--- src/rtl/forwarding_scoreboard.sv ---
// Operand forwarding from NUM_WB writeback ports combined with a per-register
// scoreboard that stalls operands whose multi-cycle producer has not yet written back.
module forwarding_scoreboard #(
    parameter int NUM_SRC    = 2,
    parameter int NUM_WB     = 4,
    parameter int DATA_WIDTH = 32,
    parameter int ADDR_WIDTH = 5,
    parameter int LAT_WIDTH  = 4,
    parameter int PORT_WIDTH = 2
) (
    input  logic                             clk,
    input  logic                             reset,
    input  logic [NUM_SRC*ADDR_WIDTH-1:0]    src_addr,
    input  logic [NUM_SRC-1:0]               src_float,
    input  logic [NUM_SRC*DATA_WIDTH-1:0]    src_data,
    input  logic [NUM_WB-1:0]                wb_enable,
    input  logic [NUM_WB*ADDR_WIDTH-1:0]     wb_addr,
    input  logic [NUM_WB-1:0]                wb_float,
    input  logic [NUM_WB*DATA_WIDTH-1:0]     wb_data,
    input  logic                             issue_valid,
    input  logic [ADDR_WIDTH-1:0]            issue_addr,
    input  logic                             issue_float,
    input  logic [PORT_WIDTH-1:0]            issue_port,
    input  logic [LAT_WIDTH-1:0]             issue_latency,
    output logic [NUM_SRC*DATA_WIDTH-1:0]    fwd_data,
    output logic [NUM_SRC-1:0]               stall,
    output logic                             stall_any,
    output logic                             overrun
);

    // Entry index is {float, addr}; integer register 0 is index 0 and never tracked.
    localparam int IDX_W   = ADDR_WIDTH + 1;
    localparam int NUM_ENT = 2 ** IDX_W;

    logic [NUM_ENT-1:0]    r_busy;
    logic [NUM_ENT-1:0]    r_reported;
    logic [PORT_WIDTH-1:0] r_owner [NUM_ENT];
    logic [LAT_WIDTH-1:0]  r_count [NUM_ENT];
    logic                  r_overrun;

    logic [NUM_ENT-1:0]    w_clear;
    logic [NUM_ENT-1:0]    w_issue_hit;
    logic [NUM_ENT-1:0]    w_overrun_hit;
    logic [IDX_W-1:0]      w_issue_idx;
    logic                  w_issue_ok;

    assign w_issue_idx = {issue_float, issue_addr};
    assign w_issue_ok  = issue_valid && (issue_latency != {LAT_WIDTH{1'b0}})
                         && (w_issue_idx != {IDX_W{1'b0}});

    // One-hot issue target
    always_comb begin
        w_issue_hit              = {NUM_ENT{1'b0}};
        w_issue_hit[w_issue_idx] = w_issue_ok;
    end

    // Owner-port writeback detection per entry; only the owner clears a busy entry
    always_comb begin
        w_clear = {NUM_ENT{1'b0}};
        for (int e = 0; e < NUM_ENT; e++) begin
            for (int p = 0; p < NUM_WB; p++) begin
                w_clear[e] = w_clear[e]
                    | (r_busy[e] && (r_owner[e] == PORT_WIDTH'(p)) && wb_enable[p]
                       && ({wb_float[p], wb_addr[p*ADDR_WIDTH +: ADDR_WIDTH]} == IDX_W'(e)));
            end
        end
    end

    // Entries that expired without their writeback and have not yet been reported
    always_comb begin
        w_overrun_hit = {NUM_ENT{1'b0}};
        for (int e = 0; e < NUM_ENT; e++) begin
            w_overrun_hit[e] = r_busy[e] && (r_count[e] == {LAT_WIDTH{1'b0}})
                               && !w_clear[e] && !r_reported[e];
        end
    end

    // Scoreboard state: issue beats clear, countdown saturates at zero
    always_ff @(posedge clk) begin
        if (reset) begin
            r_busy     <= {NUM_ENT{1'b0}};
            r_reported <= {NUM_ENT{1'b0}};
            r_overrun  <= 1'b0;
            for (int e = 0; e < NUM_ENT; e++) begin
                r_owner[e] <= {PORT_WIDTH{1'b0}};
                r_count[e] <= {LAT_WIDTH{1'b0}};
            end
        end else begin
            r_overrun <= |w_overrun_hit;
            for (int e = 0; e < NUM_ENT; e++) begin
                if (w_issue_hit[e]) begin
                    r_busy[e]     <= 1'b1;
                    r_owner[e]    <= issue_port;
                    r_count[e]    <= issue_latency;
                    r_reported[e] <= 1'b0;
                end else if (w_clear[e]) begin
                    r_busy[e]     <= 1'b0;
                    r_count[e]    <= {LAT_WIDTH{1'b0}};
                    r_reported[e] <= 1'b0;
                end else if (r_busy[e]) begin
                    if (r_count[e] != {LAT_WIDTH{1'b0}}) begin
                        r_count[e] <= r_count[e] - LAT_WIDTH'(1);
                    end else begin
                        r_count[e] <= r_count[e];
                    end
                    r_reported[e] <= r_reported[e] | w_overrun_hit[e];
                end else begin
                    r_busy[e] <= 1'b0;
                end
            end
        end
    end

    for (genvar g = 0; g < NUM_SRC; g++) begin : g_lane
        logic [IDX_W-1:0]      w_idx;
        logic                  w_zero;
        logic [DATA_WIDTH-1:0] w_lane_fwd;

        assign w_idx  = {src_float[g], src_addr[g*ADDR_WIDTH +: ADDR_WIDTH]};
        assign w_zero = (w_idx == {IDX_W{1'b0}});

        // Walk ports from highest to lowest index so port 0 wins
        always_comb begin
            w_lane_fwd = src_data[g*DATA_WIDTH +: DATA_WIDTH];
            for (int p = NUM_WB - 1; p >= 0; p--) begin
                w_lane_fwd = (wb_enable[p] && !w_zero
                              && ({wb_float[p], wb_addr[p*ADDR_WIDTH +: ADDR_WIDTH]} == w_idx))
                             ? wb_data[p*DATA_WIDTH +: DATA_WIDTH] : w_lane_fwd;
            end
        end

        assign fwd_data[g*DATA_WIDTH +: DATA_WIDTH] = w_lane_fwd;
        assign stall[g] = !w_zero && r_busy[w_idx] && !w_clear[w_idx];
    end

    assign stall_any = |stall;
    assign overrun   = r_overrun;

endmodule

--- config.mk ---
export PLATFORM = asap7
export DESIGN_NAME = forwarding_scoreboard
export DESIGN_NICKNAME = d
export VERILOG_FILES = /design/src/rtl/forwarding_scoreboard.sv
export SDC_FILE = /design/constraint.sdc
export NUM_CORES = 2
export LEC_CHECK = 0
export BUFFER_PORTS_ARGS = -buffer_cell BUFx2_ASAP7_75t_R
export CORE_ASPECT_RATIO = 1.5
export CORE_MARGIN = 1.2
export CORE_UTILIZATION = 67
export CORNER = TC
export CTS_BUF_LIST = BUFx16f_ASAP7_75t_R
export DETAILED_ROUTE_END_ITERATION = 8
export HOLD_SLACK_MARGIN = 6.0
export PLACE_DENSITY_LB_ADDON = 0.15
export SLEW_MARGIN = 20
export SYNTH_ARGS = -nofsm -noshare
export SYNTH_HDL_FRONTEND = slang
export SYNTH_SLANG_ARGS = --single-unit
--- constraint.sdc ---
# times in ps, capacitances in fF
create_clock -name clk -period 890 [get_ports clk]
set_input_delay 178 -clock clk [delete_from_list [all_inputs] [get_ports clk]]
set_output_delay 178 -clock clk [all_outputs]
set_load 1 [all_outputs]
# Word-level counts from Yosys, hierarchy flattened

Memories as Yosys holds them, arrays and structs flattened.
Index checks and enable logic that the tools add are counted.

Register bits: 129
Memory bits (writable): 384
Input bits: 247
Output and inout bits: 68
Word-level logic and storage cells: 4,294
Memories: 2

Memories:

| memory  | words | bits a word | read ports | clocked after memory_dff | wr ports | line | text |
|---|---|---|---|---|---|---|---|
| r_count | 64    | 4           | 64         | 0                        | 64       | 38   | `logic [LAT_WIDTH-1:0] r_count [NUM_ENT];` |
| r_owner | 64    | 2           | 64         | 0                        | 64       | 37   | `logic [PORT_WIDTH-1:0] r_owner [NUM_ENT];` |

Add/sub/neg operators: 64
$lt $le $gt $ge: 4
Equal/unequal tests: 452
Muxes and demuxes: 1,748
Bitwise operators: 577
Reductions and logical operators: 1,381

Operators by type and width:

| cell                | number |
|---|---|
| $mux 1              | 1,415 |
| $mux 4              | 256 |
| $logic_and 1x1->1   | 983 |
| $eq 6x6->1 const B  | 128 |
| $or 1x1->1          | 576 |
| $eq 6x5->1 const B  | 64 |
| $reduce_bool 4->1   | 65 |
| $eq 2x2->1 const B  | 128 |
| $logic_not 4->1     | 64 |
| $mux 32             | 8 |
| $sub 4x1->4 const B | 64 |
| $eq 6x4->1 const B  | 32 |
| $reduce_or 3->1     | 64 |
| $logic_not 1->1     | 132 |
| $eq 2x1->1 const B  | 64 |
| $logic_not 2->1     | 64 |
| $mux 2              | 64 |
| $eq 6x3->1 const B  | 16 |
| $and 64x64->64      | 1 |
| $reduce_or 64->1    | 1 |
| $eq 6x2->1 const B  | 8 |
| $eq 6x6->1          | 8 |
| $logic_not 6->1     | 6 |
| $bmux 1 s6          | 4 |
| 6 further kinds     | 11 |

# Longest topological paths before layout

Depth after elaboration: 14
Depth in mapped cells: 13
Mapped depth without buffers: 10

# Least setup slack after synthesis

Ideal clock, no wire load.

Path kind: input -> output
From: input src_addr[6]
To: output fwd_data[39]
Arrival time: 508.7 ps
Data required time: 712.0 ps
Setup slack: 203.3 ps
Stages: 12
Buffers on the path: 2
Path through: BUFx2 -> OR2x2 -> OR5x1 -> AND4x1 -> AND2x2 -> BUFx2 -> AND2x2 -> AO21x1 -> OR2x2 -> OA211x2 -> AO21x1 -> AO21x1

Cells in the longest elaborated chain, start to end: 8
Elaborated cells between the ends (all ways): 18
Those cells by class: 4 x eq/ne; 4 x mux; 10 x reduce/logical

Ends and longest elaborated chain:

| what                  | line | text |
|---|---|---|
| start: declaration    | 13   | `input logic [NUM_SRC*ADDR_WIDTH-1:0] src_addr,` |
| $logic_not 6->1       | 120  | `assign w_zero = (w_idx == {IDX_W{1'b0}});` |
| $logic_not 1->1       | 126  | `w_lane_fwd = (wb_enable[p] && !w_zero` |
| $logic_and 1x1->1     | 126  |  |
| $logic_and 1x1->1     | 127  | `&& ({wb_float[p], wb_addr[p*ADDR_WIDTH +: ADDR_WIDTH]} == w_idx))` |
| $mux 32 (3 in series) | 128  | `? wb_data[p*DATA_WIDTH +: DATA_WIDTH] : w_lane_fwd;` |
| $mux 32 (*)           | 128  |  |
| end: declaration      | 25   | `output logic [NUM_SRC*DATA_WIDTH-1:0] fwd_data,` |

Mark *: on every way between the ends. The rest lies on a longest branch, timed or not.

# Worst setup path in the final report

From: input wb_addr[4]
To: output stall[0]

Cells in the longest elaborated chain, start to end: 9
Elaborated cells between the ends (all ways): 324
Those cells by class: 63 x eq/ne; 2 x mux; 192 x bitwise; 67 x reduce/logical

Ends and longest elaborated chain:

| what                                     | line | text |
|---|---|---|
| start: declaration                       | 17   | `input logic [NUM_WB*ADDR_WIDTH-1:0] wb_addr,` |
| $eq 6x1->1, or another cell as far along | 64   | `&& ({wb_float[p], wb_addr[p*ADDR_WIDTH +: ADDR_WIDTH]} == IDX_W'(e)));` |
| $logic_and 1x1->1                        | 64   |  |
| $or 1x1->1 (3 in series)                 | 63   | `\| (r_busy[e] && (r_owner[e] == PORT_WIDTH'(p)) && wb_enable[p]` |
| $bmux 1 s6 (*)                           | 133  | `assign stall[g] = !w_zero && r_busy[w_idx] && !w_clear[w_idx];` |
| $mux 1 (not written as such) (*)         | 133  |  |
| $logic_not 1->1 (*)                      | 133  |  |
| $logic_and 1x1->1 (*)                    | 133  |  |
| end: declaration                         | 26   | `output logic [NUM_SRC-1:0] stall,` |

Mark *: on every way between the ends. The rest lies on a longest branch, timed or not. The select of a mux whose other input is x is not followed.

==> impl_metrics.yaml <==
worst_hold_path:
  hold_path_class: "reg2reg"
  holdPathEnd: "r_count[1][114]"
  min_delay_path_depth: 1
  holdCritStartpoint: "r_count[1][114]"
place:
  portBuffers: 314
  dp.cells: 5271
  place_hpwl_um: 14360
  gp_congestion: 0.8345
  place_area_um2: 579.2
worst_setup_path:
  worstPathRequired_ps: 712
  r2r_setup_slack_ps: 432
  startpoint: "wb_addr[4]"
  cp.arrival_ps: 645
  reg2reg_to: "overrun"
  crit_chain: "BUFx2, INVx1, NAND2x1, OR3x1, AND3x1, OR3x1, OA211x2, OAI21x1, AND5x1, OAI22x1, AND2x2, BUFx2"
  crit_type: "in2out"
  cpPeakStageDelay_ps: 84
  critPathBufInv: 3
  critPathTopFamily: "simple AND/OR/NAND/NOR gates"
  reg2reg_from: "r_owner[0][6]"
  start_kind: "input pin"
  r2r_cells: 11
  cp_max_fo: 19
  slowest_stage: "INVx1"
  cp-end-kind: "output pin"
power_and_ir_drop:
  leakagePower_nw: 562.1
  switching_share: 0.2878
  ir_drop_uv: 1754
  p_int_mw: 1.059
  clockPowerShare: 0.338
  seq_power_share: 0.475
  pwr-share-comb: 0.187
  power_density_nw_per_um2: 2517
  p_switching_uw: 428.2
flow_run:
  maxCapViolations: 0
cts:
  postCtsHoldBufs: 0
  clkSinkCount: 511
  cts_root_buffer: "BUFx16f"
  cts_buffers: 27
  cts-resized-gates: 0
  cts.clk_slew.worst_paths_ps: 16
  cts_setup_buffers: 0
  clk_path_buf_depth: 3
  h-tree-depth: 1
  cts_tree: "built"
  insertion_delay_ps: 91
sta:
  rsz0062_at_grt: "no"
  clock_skew_ps: 12.15
  finalSetupTns_ps: 0
  min_period_ps: 823.3
  worstMarginPinSlew_ps: 248.1
  period_share: 0.9251
  slew_headroom: 0.2246
  setup_viol: 0
  fmax_ghz: 1.215
  drv_slew: 0
  finalHoldViolCount: 0
synth:
  synth_top_area_frac: 0.2626
  synth.cell_area_um2: 567.5
  synth.net_count: 5215
  synthArstFlopShare: 0
  ys_ff_latch: 511
  ys_types: 41
  syn-instance-count: 4968
  yosysTopAreaCell: "DFFHQNx1"
  synth.top_cells.by_area: "DFFHQNx1, AO21x1, OA211x2"
  ys.warnings.count: 1
  synth_seq_area_share: 0.2626
  syn_area_per_cell_um2: 0.1142
  dominantRegCellSynth: "DFFHQNx1"
route:
  drt_iter0_drc: 1696
  drt_pass1_iterations: 6
  vias_per_cell: 9.799
  drt.antenna.violating_nets: 0
  post_drt_wl_per_cell_um: 3.600
  drt_wl_total_um: 19150
  drc_errors: 0
  vias: 52130
finish:
  area_growth_pct: 4.162
  final_cell_area_um2: 591.1
  fin_nets: 5286
  fill_cells: 4787
  fin_util: 0.7050
  drive_above_1_share: 0.3057
  final_cells: 5320
  final_common_cell: "AO21x1"
  final_cell_mix: "AO21x1, DFFHQNx1, INVx1"
  n_antenna_cell: 0
die:
  die_w_um: 26.16
  design.core.area_um2: 838.5
  die_h_um: 38.04
  rows: 131
  ios: 315
  die-area_um2: 995.3
  initial_utilization: 0.6768
grt:
  track_usage: 0.2191
  grt_start_max_net_pins: 72
  overflow: 0
  first_global_vias: 44730
  grt_pass1_wl_um: 26790
outcome:
  status: "finished, final reports clean"
## cells by family after synthesis
kind of cell | synth area share
buffers and inverters | 0.08244
flip-flops | 0.2626
AO/OA/AOI/OAI | 0.3233
XOR/XNOR | 0.03109
AND/OR/NAND/NOR | 0.3006
## layout make-up
type / instances / area (µm²) / share of cell area
clock buffer: 31 / 9.944 / 0.01682
clock inverter: 17 / 1.531 / 0.002590
inverter: 502 / 22.03 / 0.03727
multi-input combinational: 3620 / 371.7 / 0.6288
sequential: 511 / 149.0 / 0.2521
tap: 262 / 7.640 / 0.01292
timing repair buffer: 377 / 29.26 / 0.04950
## sequential cells by signal, indices dropped and copies added (netlist names)
register and cells:
overrun 1, r_busy 64, r_count 256, r_owner 126
r_reported 64
## routing by layer
metal | vias to the layer above | global-route usage | routed length (µm)
M4 | 1083 | 0.08464 | 3445
M6 | 46 | 0.002330 | 101
M7 | - | 0.01438 | 148
M3 | 5732 | 0.4452 | 8983
M2 | 26970 | 0.4206 | 4826
M5 | 119 | 0.1127 | 1645
M1 | 18180 | - | -
## synth_stat cells, drive strengths merged (44+ instances only)
cell / count
DFFHQN: 511
AOI21: 97
XNOR2: 95
OR2: 128
AND2: 307
OA21: 203
INV: 502
AND3: 403
OA211: 315
NAND2: 317
AO22: 89
OAI21: 65
NOR2: 185
OR4: 87
AO221: 51
AO32: 150
AND4: 113
OR3: 224
AO21: 523
OAI22: 50
OR5: 44
BUF: 335
## how the worst max path moves through the flow
| stage | endpoint | slack [ps] | cells after the start |
|---|---|---|---|
| 3_5_place_dp | stall[0] | 87 | 12 |
| 5_1_grt | stall[0] | 64 | 12 |
| 2_1_floorplan | fwd_data[39] | 203 | 12 |
| 4_1_cts | stall[0] | 85 | 12 |
| 6_report | stall[0] | 67 | 12 |
| 3_3_place_gp | stall_any | 89 | 12 |
## through the flow
step	total power [mW]	hold WS [ps]	setup WS, ps
final	1.488	51.71	66.69
after global routing	1.504	53.18	64.18
after CTS	1.475	51.69	85.11
after detailed placement	1.001	51.80	86.70
after global placement	0.9991	51.40	89.32
after floorplan	0.9382	50.10	203.3
## power by group through the flow
| stage | clock (mW) | combinational [mW] | sequential, mW |
|---|---|---|---|
| 6_report | 0.503 | 0.278 | 0.707 |
| 5_1_grt | 0.515 | 0.283 | 0.706 |
| 4_1_cts | 0.497 | 0.270 | 0.708 |
| 3_5_place_dp | 0 | 0.269 | 0.732 |
| 3_3_place_gp | 0 | 0.268 | 0.731 |
| 2_1_floorplan | 0 | 0.209 | 0.729 |
(Power assumes the default switching activity.)
